### src/rtl/adder_pkg.sv
// Shared types and helpers for the adder result path.
// Holds default widths, the accumulator state enum and the saturating add.
package adder_pkg;

    localparam int DEF_DATA_W    = 8;
    localparam int DEF_ACC_W     = 16;
    localparam int DEF_FRAME_LEN = 8;

    typedef logic [DEF_DATA_W:0]    sum_t;
    typedef logic [DEF_ACC_W-1:0]   acc_t;

    typedef enum logic {
        ACC_ACCUM = 1'b0,
        ACC_LAST  = 1'b1
    } acc_state_e;

    typedef struct packed {
        logic        sat;
        logic [31:0] val;
    } sat_res_t;

    // Width-generic so any ACC_W up to 32 can share one helper.
    function automatic sat_res_t sat_add(
        input logic [31:0] acc,
        input logic [31:0] sum,
        input int unsigned width
    );
        logic [32:0] wide;
        logic [32:0] lim;
        sat_res_t    res;
        wide    = {1'b0, acc} + {1'b0, sum};
        lim     = (33'd1 << width) - 33'd1;
        res.sat = (wide > lim);
        res.val = res.sat ? lim[31:0] : wide[31:0];
        return res;
    endfunction

endpackage

### src/rtl/adder_result_reg.sv
// One-entry valid/ready holding register for completed frame totals.
// A load while full and not being drained is dropped and flagged.
import adder_pkg::*;

module adder_result_reg #(
    parameter int W = DEF_ACC_W
) (
    input  logic         clk,
    input  logic         rst_n,
    input  logic         clear,
    input  logic         load,
    input  logic [W-1:0] load_data,
    input  logic         load_sat,
    input  logic         ready,
    output logic         valid,
    output logic [W-1:0] data,
    output logic         sat,
    output logic         overrun
);

    logic accept;

    assign accept = valid & ready;

    always_ff @(posedge clk or negedge rst_n) begin
        if (!rst_n) begin
            valid   <= 1'b0;
            data    <= '0;
            sat     <= 1'b0;
            overrun <= 1'b0;
        end else if (clear) begin
            valid   <= 1'b0;
            data    <= '0;
            sat     <= 1'b0;
            overrun <= 1'b0;
        end else if (load) begin
            if (valid && !ready) begin
                overrun <= 1'b1;
            end else begin
                valid <= 1'b1;
                data  <= load_data;
                sat   <= load_sat;
            end
        end else if (accept) begin
            valid <= 1'b0;
        end
    end

endmodule

### src/rtl/adder_sum_accumulator.sv
// Frame accumulator for the adder sum stream.
// Sums FRAME_LEN qualified samples, saturating, into a double-buffered total.
import adder_pkg::*;

module adder_sum_accumulator #(
    parameter int DATA_W    = DEF_DATA_W,
    parameter int ACC_W     = DEF_ACC_W,
    parameter int FRAME_LEN = DEF_FRAME_LEN,
    parameter int CNT_W     = $clog2(FRAME_LEN + 1)
) (
    input  logic              clk_i,
    input  logic              rst_n_i,
    input  logic              clear_i,
    input  logic              sum_valid_i,
    input  logic [DATA_W:0]   sum_i,
    output logic              acc_valid_o,
    input  logic              acc_ready_i,
    output logic [ACC_W-1:0]  acc_data_o,
    output logic              acc_sat_o,
    output logic              overrun_o,
    output logic [CNT_W-1:0]  frame_cnt_o
);

    localparam acc_state_e START = (FRAME_LEN == 1) ? ACC_LAST : ACC_ACCUM;
    localparam logic [CNT_W-1:0] LAST_CNT = CNT_W'(FRAME_LEN - 1);

    logic [ACC_W-1:0] acc_q;
    logic [CNT_W-1:0] cnt_q;
    logic [CNT_W-1:0] cnt_inc;
    logic             sat_q;
    acc_state_e       state_q;

    sat_res_t         add;
    logic [ACC_W-1:0] total;
    logic             total_sat;
    logic             done;
    logic             unused_hi;

    always_comb begin
        add       = sat_add(32'(acc_q), 32'(sum_i), unsigned'(ACC_W));
        total     = add.val[ACC_W-1:0];
        total_sat = sat_q | add.sat;
        done      = sum_valid_i && (state_q == ACC_LAST) && !clear_i;
        cnt_inc   = cnt_q + CNT_W'(1);
    end

    assign unused_hi = ^(add.val >> ACC_W);

    always_ff @(posedge clk_i or negedge rst_n_i) begin
        if (!rst_n_i) begin
            acc_q   <= '0;
            cnt_q   <= '0;
            sat_q   <= 1'b0;
            state_q <= START;
        end else if (clear_i) begin
            acc_q   <= '0;
            cnt_q   <= '0;
            sat_q   <= 1'b0;
            state_q <= START;
        end else if (sum_valid_i) begin
            if (state_q == ACC_LAST) begin
                // Total leaves via the result register; next frame starts now.
                acc_q   <= '0;
                cnt_q   <= '0;
                sat_q   <= 1'b0;
                state_q <= START;
            end else begin
                acc_q   <= total;
                sat_q   <= total_sat;
                cnt_q   <= cnt_inc;
                state_q <= (cnt_inc == LAST_CNT) ? ACC_LAST : ACC_ACCUM;
            end
        end
    end

    assign frame_cnt_o = cnt_q;

    adder_result_reg #(
        .W(ACC_W)
    ) u_result (
        .clk       (clk_i),
        .rst_n     (rst_n_i),
        .clear     (clear_i),
        .load      (done),
        .load_data (total),
        .load_sat  (total_sat),
        .ready     (acc_ready_i),
        .valid     (acc_valid_o),
        .data      (acc_data_o),
        .sat       (acc_sat_o),
        .overrun   (overrun_o)
    );

endmodule
### config.mk
export PLATFORM = asap7
export DESIGN_NAME = adder_sum_accumulator
export DESIGN_NICKNAME = d
export VERILOG_FILES = /design/src/rtl/adder_pkg.sv /design/src/rtl/adder_result_reg.sv /design/src/rtl/adder_sum_accumulator.sv
export SDC_FILE = /design/constraint.sdc
export NUM_CORES = 1
export LEC_CHECK = 0
export BUFFER_PORTS_ARGS = -buffer_cell BUFx2_ASAP7_75t_R
export CAP_MARGIN = 30
export CORE_MARGIN = 2
export CORE_UTILIZATION = 55
export CORNER = BC
export DETAILED_ROUTE_END_ITERATION = 16
export PLACE_DENSITY = 0.77
export SYNTH_ARGS = -nofsm -noshare
export SYNTH_HDL_FRONTEND = slang
export SYNTH_HIERARCHICAL = 1
export SYNTH_MINIMUM_KEEP_SIZE = 0
export SYNTH_SLANG_ARGS = --single-unit
### constraint.sdc
# times in ps, capacitances in fF
create_clock -name clk_i -period 585 [get_ports clk_i]
set_input_delay 117 -clock clk_i [delete_from_list [all_inputs] [get_ports clk_i]]
set_output_delay 117 -clock clk_i [all_outputs]
set_load 3 [all_outputs]
==> results.md, run 1 <==
- Switching pwr: 0.09098 mW
- Final hold viol count: 0
- Post-Syn Area: 47.74 um^2
- CTS Buf Count: 5
- Library cells used by synthesis: 44
- Switching share of power: 40.76%
- Pin count of the biggest net entering global routing: between 40 and 50
- Startpoint types: input port
- DR pass1 iterations: 3
- Global Route Usage Sum: 6.506%
- Detailed Route WL: 937 um
- Setup Crit Path Kind: in2reg
- Fin. max-slew vios: 0
- Highest achievable clock rate: about 3300 MHz
- Drt wl/cell: 1.889 um
- Unrepaired setup endpoints after global routing: no
- Final Skew: 4.305 ps
- Int Power: between 0.1 and 0.15 mW
- Final Cycle Share: 51.54%
- CTS Sinks: 41
- Nets@finish: approximately 440
- Critical Path Max Stage Delay: 33 ps
- Worst IR drop on VDD: 1243 uV
- Run status: finished clean
- Slew @ Worst Pin: 149.1 ps
- Final ANT Viol Nets: 0
- Synthesized area per cell: 0.1308 um^2
- Seq pwr share: 32.3%
- Critical Path Slowest Stage Cell: AND5x2
- Share of the synthesized area in the top cell type: 32.56%
- DIE AREA: 177.3 um^2
- Chip height: 13.32 um
- IO Port Bufs: 36
- Worst-Skew Late Latency: 41 ps
- Initial Util: 58.02%
- Max Cap Viol: 0
- Vias in the first global route: approximately 3200
- Post-CTS Hold Fix Bufs: 0
- CTS tree: built
- Setup_tns: 0 ps
- Drt drc: 0
- Synthesis warning total: 33
- Clock transition at path regs: ~28 ps
- Fill cells: 471
- Root Driver: BUFx2
- H-tree levels: 2
- First-pass GRT wire length: 1565 um
- Top cells by area, synth: DFFASRHQNx1 33%, NAND2x1 6.6%, XNOR2x2 5.7%
- Clk buf depth: 2
- Cells along the critical path: BUFx2 > NAND2x1 > FAx1 > AO21x1 > AO21x1 > AND5x2 > OR2x6 > AND2x2 > OR2x2 > NAND2x1 > AOI21x1
- Max transition margin: 53.41%
- Post-synthesis sequential area ratio: between 30% and 40%
- Drt initial violations: 86
- Post-synth top area cell: DFFASRHQNx1
- Commonest cells in the netlist: 43 x INVx1, 41 x DFFASRHQNx1, 36 x NAND2x1, 28 x AO21x1, 23 x AOI21x1
- Post-CTS Setup Repair Bufs: 0
- IO Count: 37
- Total gr overflow: 0
- GR Util M4: ~1.7%
- Lkg Pwr: 28.84 nW
- Arrival @ worst endpoint: 327 ps
- Antenna diode count: 0
- Gr busiest metal: M2
- Post-synth ARST share: 100.0%
- Clock Power Share: a little over a quarter
- M3 usage: 13.11%
- Top-count cell post-synth: INVx1
- Setup violations, final: 0
- Dpl hpwl: 716 um
- Min-Delay Path Class: reg2reg
- Share of layout cells above drive strength 1: 29.77%
- Cells after Synth: 365
- Core area: about 82 um^2
- DR vias: 3460
- Vias/cell: 6.976
- CP max FO: 21
- Setup crit end kind: register
- Final core utilization: between 60% and 70%
- Number of core rows: 33
- Final critical delay including setup and external delays: 301.5 ps
- Horiz. Die Dim: 13.32 um
- Yosys reg bits: between 40 and 50
- Placer Congestion: roughly 0.55
- Worst Path Required: 611 ps
- Ys flop type: DFFASRHQNx1
- PwrDens: 4229 nW/um^2
- M2 GRT Util: 15.26%
- PostCTS Resize Cnt: 0
- P&R area growth vs syn: 10.57%
- Gate power share: 41.5%
path summary, 6_finish.rpt:
check                          from                end  slack, ps  cells after the start
max in group asynchronous   rst_n_i          acc_q[15]        453                      1
setup reg to reg           acc_q[0]  u_result/data[13]        315                     11
setup / recovery           sum_i[0]  u_result/data[13]        284                     11
hold / removal                sat_q              sat_q         44                      1
min in group asynchronous   rst_n_i           acc_q[7]         93                      1
hold reg to reg               sat_q              sat_q         44                      1
layer usage:
layer | part of all wire [%] | wire length [um] | up-vias
M2 | 39 | 363 | 1905
M5 | 2.5 | 23 | 2
M6 | 0 | 0 | 0
M1 | - | - | 1331
M4 | 9.1 | 85 | 32
M3 | 50 | 464 | 190
M7 | 0 | 0 | -
cells in the final DEF, fill, tap and decap left out, drive strengths merged, types with 2 or more instances in the layout:
master and n:
INV 47, BUF 43, DFFASRHQN 41, TIEHI 41, NAND2 37, AO21 29
OR2 28, AOI21 23, XNOR2 18, AO32 16, AND2 14, OR3 13
AND3 12, NOR2 10, AO22 9, OAI21 9, OA21 6, OA211 5
XOR2 4, OAI22 4, AO221 3, OR5 3, AND4 2, OR4 2
NOR3 2
metrics by stage:
| step | setup WS [ps] | std cells | hold slack [ps] | cell area [um^2] | power (mW) |
|---|---|---|---|---|---|
| final | 283.5 | 496 | 43.60 | 52.78 | 0.2232 |
| after global routing | 278.0 | 496 | 45.58 | 52.78 | 0.2308 |
| after CTS | 287.4 | 496 | 44.01 | 52.78 | 0.2235 |
| after detailed placement | 243.9 | 488 | 43.78 | 52.09 | 0.1659 |
| after global placement | 247.1 | 488 | 43.65 | 52.09 | 0.1651 |
| after floorplan | 272.0 | 404 | 40.77 | 49.44 | 0.1544 |
kinds of logic (layout without fill, tap and decap cells):
kind of cell / after synthesis / after routing / share of synthesized area, %
AO/OA/AOI/OAI: 109 / 109 / 26.11
XOR/XNOR: 22 / 22 / 7.422
adder cells (fa/ha/maj): 2 / 2 / 0.7025
buffers and inverters: 64 / 90 / 8.308
flip-flops: 41 / 41 / 32.56
other: 2 / 41 / 0.1833
AND/OR/NAND/NOR: 125 / 125 / 24.71
state kept, by name (all words and copies together), names as in the netlist:
signal and flops:
u_result/sat 1, u_result/data 16, acc_q 16, frame_cnt_o 4
u_result/overrun 1, state_q 1, u_result/valid 1, sat_q 1
worst max-delay path, delay by kind of cell:
family | cells | cell delay [ps]
compound gates | 3 | 50
buf+inv | 1 | 15
fa+ha+maj | 1 | 23
simple gates | 6 | 116
layout make-up:
cell class | count | area (um^2) | share of cell area, %
Clock buffer | 7 | 0.6124 | 1.160
Clock inverter | 1 | 0.07290 | 0.1381
Tap cell | 66 | 1.925 | 3.646
Tie cell | 41 | 1.793 | 3.398
Multi-Input combinational cell | 258 | 28.14 | 53.31
Timing Repair Buffer | 36 | 2.624 | 4.972
Sequential cell | 41 | 15.54 | 29.45
Inverter | 46 | 2.070 | 3.923
power groups by stage:
stage	Sequential [mW]	Clock, mW	Combinational [mW]
after floorplan	0.0727	0	0.0817
after global placement	0.0739	0	0.0912
after detailed placement	0.0741	0	0.0919
after CTS	0.0720	0.0595	0.0920
after global routing	0.0725	0.0620	0.0964
final	0.0720	0.0585	0.0926
No activity file was read; power rests on OpenSTA's default activity.
==> run 2, diff against run 1 <==
Settings changed: CORE_UTILIZATION 55 to 54, PLACE_DENSITY 0.77 to 0.78.
Clock period 585 ps to 259 ps, I/O delays scaled along.
==> results.md, run 2 (synthesis results as in run 1) <==
- Run status: finished clean
- M4 routed WL: 108 um (+27%)
- P&R area growth vs syn: 15.09%
- Global Route Usage Sum: 6.572% (+0.066 points)
- Detailed Route WL: 977 um (+4.3%)
- Wl on M2: 371 um (+2.2%)
- CP max FO: 6 (-71%)
- Drt drc: 0 (unchanged)
- DR pass1 iterations: 4 (+1)
- Drt wl/cell: 1.875 um (-0.73%)
- Slew @ Worst Pin: 145.3 ps (-3.768 ps)
- Initial Util: 55.66% (-2.4 points)
- Vias in the first global route: 3298 (+2.9%)
- Nets@finish: 467 (+5.2%)
- Highest achievable clock rate: 3955 MHz
- Cells along the critical path: INVx2 > NAND2x2 > FAx1 > AO21x1 > AO21x2 > AND5x2 > OR2x6 > AND2x2 > OR2x2 > NAND2x1 > AOI21x1
- Pin count of the biggest net entering global routing: 42 (unchanged)
- Drt initial violations: 86 (unchanged)
- Crit path depth: 11 (unchanged)
- Chip height: 13.40 um (+0.65%)
- CTS Buf Count: 5 (unchanged)
- Worst-Skew Late Latency: 42 ps (about the same)
- DIE AREA: 179.6 um^2 (+1.3%)
- Clk buf depth: 2 (unchanged)
- Worst R2R Path Depth: 11 (unchanged)
- Setup slack, reg-to-reg: 6 ps (-308 ps)
- Buf+Inv Stages, Crit Path: 1 (unchanged)
- Vias/cell: 6.958 (-0.26%)
- Worst path top cell family by delay: simple AND/OR/NAND/NOR gates
- PwrDens: 9285 nW/um^2 (+120%)
- Antenna diode count: 0 (unchanged)
- Min-Delay Path Class: in2async
- Clock transition at path regs: 32 ps (+5 ps)
- Dpl hpwl: 752.3 um (+5.1%)
- CTS Sinks: 41 (unchanged)
- Setup violations, final: 0 (unchanged)
- Arrival @ worst endpoint: 281 ps (-46 ps)
- Final ANT Viol Nets: 0 (unchanged)
- IO Port Bufs: 36 (unchanged)
- Setup crit end kind: register
- Max transition margin: 54.59% (+1.2 points)
- Placer Congestion: 0.5715 (+3.2%)
- Critical Path Max Stage Delay: 49 ps (+17 ps)
- Number of core rows: 34 (+3.0%)
- Lkg Pwr: 31.38 nW (+8.8%)
- Pwr Total: 0.5101 mW (+130%)
- Startpoint types: register
- Final Skew: 4.023 ps (-0.2822 ps)
- H-tree levels: 2 (unchanged)
- Post-Layout Inst Area: 54.94 um^2 (+4.1%)
- Worst Path Required: 287 ps (-323 ps)
- CTS tree: built
- First-pass GRT wire length: 1586 um (+1.3%)
- Total gr overflow: 0 (unchanged)
- Horiz. Die Dim: 13.40 um (+0.65%)
- Most common cell after layout, fill and taps aside: INVx1
- Area after DPL: 53.96 um^2 (+3.6%)
- Final critical delay including setup and external delays: 252.9 ps
- Max Cap Viol: 0 (unchanged)
- Fin. max-slew vios: 0 (unchanged)
- Worst IR drop on VDD: 3054 uV (+150%)
- Final Cycle Share: between 90% and 100%
- Final hold viol count: 0 (unchanged)
- DR vias: 3625 (+4.8%)
- IO Count: 37 (unchanged)
- Setup Crit Path Kind: reg2reg
- Share of layout cells above drive strength 1: 34.22% (+4.4 points)
- Critical Path Slowest Stage Cell: DFFASRHQNx1
- M3 WL: 472 um (+1.7%)
- Most frequent cells in the layout: 42 x INVx1, 41 x DFFASRHQNx1, 41 x TIEHIx1, 41 x BUFx2, 35 x NAND2x1
- Core area: 85.76 um^2 (+4.2%)
- Root Driver: BUFx2
## run 2: routing by layer
metal,vias to the layer above,part of all wire (%),track usage [%]
M1,1378,-,-
M5,0,2.5,1.355
M4,30,11,1.809
M2,1961,38,15.58
M7,-,0,0
M3,256,48,13.07
M6,0,0,0
## run 2: path summary, 6_finish.rpt
path / from / endpoint
max reg2reg: acc_q[0] / u_result/data[14]
min in group clk_i: acc_ready_i / u_result/valid
min reg2reg: sat_q / sat_q
max: acc_q[0] / u_result/data[14]
min: rst_n_i / u_result/data[0]
max in group asynchronous: rst_n_i / acc_q[6]
## run 2: metrics by stage
stage	hold slack, ps	setup slack, ps	TNS [ps]	utilization, %	std cells
finish	25.10	6.138	0	64.06	521
global route	26.82	-0.1328	-0.1328	64.06	521
CTS	28.68	0.7404	0	63.74	519
detailed placement	43.53	-2.844	-18.33	62.92	510
global placement	43.13	1.106	0	62.92	510
floorplan	34.90	9.808	0	-	404
## run 2: timing repair
action | CTS | global route
setup endpoints to repair | 3 | 25
setup buffers | 1 | 1
gates resized for setup | 0 | 4
gates cloned | 0 | 1
hold buffers | 0 | 0
pin swaps | 1 | 3
## run 2: cell type report
type                    instances  area (um^2)
multi-input cells             259        28.31
inverters                      46        2.085
clock inverters                 3       0.2479
fillers                       469        30.82
flip-flops and latches         41        15.54
tie cells                      41        1.793
clock buffers                   5       0.3645
well taps                      68        1.983
repair buffers                 58        4.607
## run 2: worst reg2reg max path, stage by stage, from the launching register on
cell	delay (ps)
DFFASRHQNx1	49
INVx2	13
NAND2x2	9
FAx1	20
AO21x1	20
AO21x2	19
AND5x2	33
OR2x6	22
AND2x2	19
OR2x2	17
NAND2x1	8
AOI21x1	8
## run 2: power by group
part           switching (mW)  leakage (nW)  internal (mW)
registers              0.0112          4.15          0.149
logic                   0.116          26.8          0.109
clock network          0.0907         0.397         0.0344
total                   0.218          31.4          0.292
==> run 3, diff against run 2 <==
Settings changed: ABC_AREA set to 1, CORE_UTILIZATION 54 to 55, HOLD_SLACK_MARGIN set to 5.0, PLACE_DENSITY 0.78 to 0.79.
==> results.md, run 3 <==
- Run status: finished clean
- M3 WL: 492 um (+4.2%)
- Post-synthesis sequential area ratio: 30.25% (-2.3 points)
- Setup_tns: 0 ps (unchanged)
- Antenna diode count: 0 (unchanged)
- Max transition margin: 56.19% (+1.6 points)
- CP max FO: 6 (unchanged)
- P&R area growth vs syn: 12.68%
- Lkg Pwr: 31.64 nW (+0.81%)
- Final critical delay including setup and external delays: 250.5 ps (-2.333 ps)
- CTS tree: built
- Initial Util: 56.57% (+0.90 points)
- M4 routed WL: 65 um (-40%)
- Startpoint types: register
- Chip height: 13.67 um (+2.0%)
- PostCTS Resize Cnt: 0 (unchanged)
- Cells after Synth: 416 (+14%)
- Placer Congestion: 0.5721 (+0.10%)
- Drt initial violations: 96 (+12%)
- Area after DPL: 57.31 um^2 (+6.2%)
- Worst-Skew Late Latency: 39 ps (-3 ps)
- Clock transition at path regs: 26 ps (-6 ps)
- Pin count of the biggest net entering global routing: 42 (unchanged)
- Min-Delay Path Class: in2async
- Register area: 15.54 um^2 (unchanged)
- CTS Buf Count: 5 (unchanged)
- DR pass1 iterations: 3 (-1)
- Cells along the critical path: XOR2x2 > NOR2x1 > NAND2x1 > NOR2x1 > INVx1 > NOR2x1 > OAI21x1 > AOI21x1 > INVx2 > AND2x2 > OAI21x1 > NAND2x1
- Dpl hpwl: 776 um (+3.2%)
- Root Driver: BUFx2
- Setup Crit Path Kind: reg2reg
- XOR/XNOR share of the synthesized area: 7.264% (-0.16 points)
- Pwr Total: 0.5598 mW (+9.7%)
- Fill cells: 515 (+9.8%)
- Cells after DPL: 560 (+9.8%)
- Drt wl/cell: 1.607 um (-14%)
- Total gr overflow: 0 (unchanged)
- Max Cap Viol: 0 (unchanged)
- Synthesized area per cell: 0.1235 um^2 (-5.6%)
- Share of the synthesized area in the top cell type: 30.25% (-2.3 points)
- Post-synth top area cell: DFFASRHQNx1
- H-tree levels: 2 (unchanged)
- Non-filler cells, final: 568 (+9.0%)
- Number of core rows: 35 (+2.9%)
- Final core utilization: 63.74% (-0.32 points)
- Post-CTS Hold Fix Bufs: 0 (unchanged)
- Slew @ Worst Pin: 140.2 ps (-5.135 ps)
- Top-count cell post-synth: INVx1
- Unrepaired setup endpoints after global routing: no
- DIE AREA: 186.7 um^2 (+4.0%)
- Synthesis warning total: 33 (unchanged)
- Wl on M2: 331 um (-11%)
- Critical Path Slowest Stage Cell: DFFASRHQNx1
- Final setup margin: 8.471 ps (+2.333 ps)
- Most common cell after layout, fill and taps aside: INVx1
- Vias/cell: 6.095 (-12%)
- First-pass GRT wire length: 1529 um (-3.6%)
- IO Port Bufs: 36 (unchanged)
- Complex-gate fraction of the synthesized area: 20.72% (-5.4 points)
- Adder-Cell Fraction of Synth Area: 0.3973% (-0.31 points)
- Library cells used by synthesis: 35 (-20%)
- Post-CTS Setup Repair Bufs: 0 (-1)
- Clk buf depth: 2 (unchanged)
- Ys flop type: DFFASRHQNx1
- Final Skew: 3.166 ps (-0.8572 ps)
- Nets@finish: 512 (+9.6%)
- Drt drc: 0 (unchanged)
- Share of layout cells above drive strength 1: 24.30% (-9.9 points)
- Worst hold slack: 29.50 ps (+4.394 ps)
- Combinational family with the most area after synthesis: simple AND/OR/NAND/NOR gates
- Cell mode on critical path: NOR2x1
- Simple-Gate Fraction of Synth Area: 30.11% (+5.4 points)
- Area of the multi-input gates: 30.05 um^2 (+6.1%)
- Critical Path Max Stage Delay: 65 ps (+16 ps)
- DR vias: 3462 (-4.5%)
- CTS Sinks: 41 (unchanged)
- Final Cycle Share: 96.73% (-0.90 points)
- PwrDens: 9669 nW/um^2 (+4.1%)
- Post-synth ARST share: 100.0% (unchanged)
- Setup crit end kind: register
- Arrival @ worst endpoint: 277 ps (-4 ps)
- Highest achievable clock rate: 3992 MHz (+0.93%)
- Worst slack, placed: 3.499 ps (+6.343 ps)
- Setup violations, final: 0 (unchanged)
- Horiz. Die Dim: 13.67 um (+2.0%)
- IO Count: 37 (unchanged)
- Detailed Route WL: 913 um (-6.6%)
- Post-Syn Area: 51.38 um^2 (+7.6%)
- Most frequent cells in the layout: 73 x INVx1, 70 x NAND2x1, 44 x BUFx2, 43 x NOR2x1
- Top cells by area, synth: DFFASRHQNx1 30%, NAND2x1 12%, OAI21x1 9.1%
- Worst Path Required: 286 ps (-2 ps)
- Final ANT Viol Nets: 0 (unchanged)
- Core area: 90.83 um^2 (+5.9%)
- Yosys reg bits: 41 (unchanged)
- Commonest cells in the netlist: 73 x INVx1, 70 x NAND2x1, 43 x NOR2x1, 41 x DFFASRHQNx1, 40 x OAI21x1
- Worst IR drop on VDD: 2529 uV (-17%)
- Global Route Usage Sum: 6.217% (-0.35 points)
- Vias in the first global route: 3323 (+0.76%)
- Final hold viol count: 0 (unchanged)
- Fin. max-slew vios: 0 (unchanged)
- Post-Layout Inst Area: 57.90 um^2 (+5.4%)
==> run 3: changes by cell type in the layout (fill, tap and decap cells not counted), moves of 19 or more <==
cell     before  now
NOR2x1       10   43
NAND2x1      35   70
OR2x2        23    4
INVx1        42   73
OAI21x1       9   40
AO21x1       26    5
==> run 3: routing by layer <==
| layer | global-route usage (%) | share of wire, % | vias up |
|---|---|---|---|
| M7 | 0 | 0 | - |
| M6 | 0 | 0 | 0 |
| M5 | 0.8828 | 2.5 | 0 |
| M4 | 2.090 | 7.1 | 25 |
| M3 | 13.57 | 54 | 146 |
| M2 | 13.43 | 36 | 1912 |
| M1 | - | - | 1379 |
==> run 3: where the power goes <==
part | switching, mW | internal [mW]
clock network | 0.0726 | 0.0408
logic | 0.159 | 0.110
registers | 0.0172 | 0.161
total | 0.248 | 0.311
==> run 3: final cells by class <==
cell class / count / share of cell area, %
well taps: 70 / 3.526
clock buffers: 8 / 1.007
inverters: 84 / 6.774
repair buffers: 50 / 6.850
tie cells: 41 / 3.097
multi-input cells: 274 / 51.90
flip-flops and latches: 41 / 26.84
==> run 3: critical path: cells and delay by family (launching register included) <==
family | cells | cell delay, ps
AND/OR/NAND/NOR | 6 | 86
buffers and inverters | 2 | 16
flip-flops | 1 | 65
AO/OA/AOI/OAI | 3 | 32
XOR/XNOR | 1 | 37
==> run 3: worst paths after layout <==
path	startpoint	endpoint	slack [ps]	cells after the start
hold / removal	rst_n_i	u_result/data[11]	29	1
hold reg to reg	u_result/overrun	u_result/overrun	40	1
setup / recovery	acc_q[5]	u_result/data[13]	8	12
max in group asynchronous	rst_n_i	u_result/data[0]	195	1
min in group clk_i	acc_ready_i	u_result/overrun	35	4
setup reg to reg	acc_q[5]	u_result/data[13]	8	12
==> run 3: cell families (layout without fill, tap and decap cells) <==
group | Yosys count | in the layout
AND/OR/NAND/NOR | 159 | 159
buffers and inverters | 99 | 142
AO/OA/AOI/OAI | 91 | 91
flip-flops | 41 | 41
XOR/XNOR | 23 | 23
other | 2 | 41
adder cells (fa/ha/maj) | 1 | 1
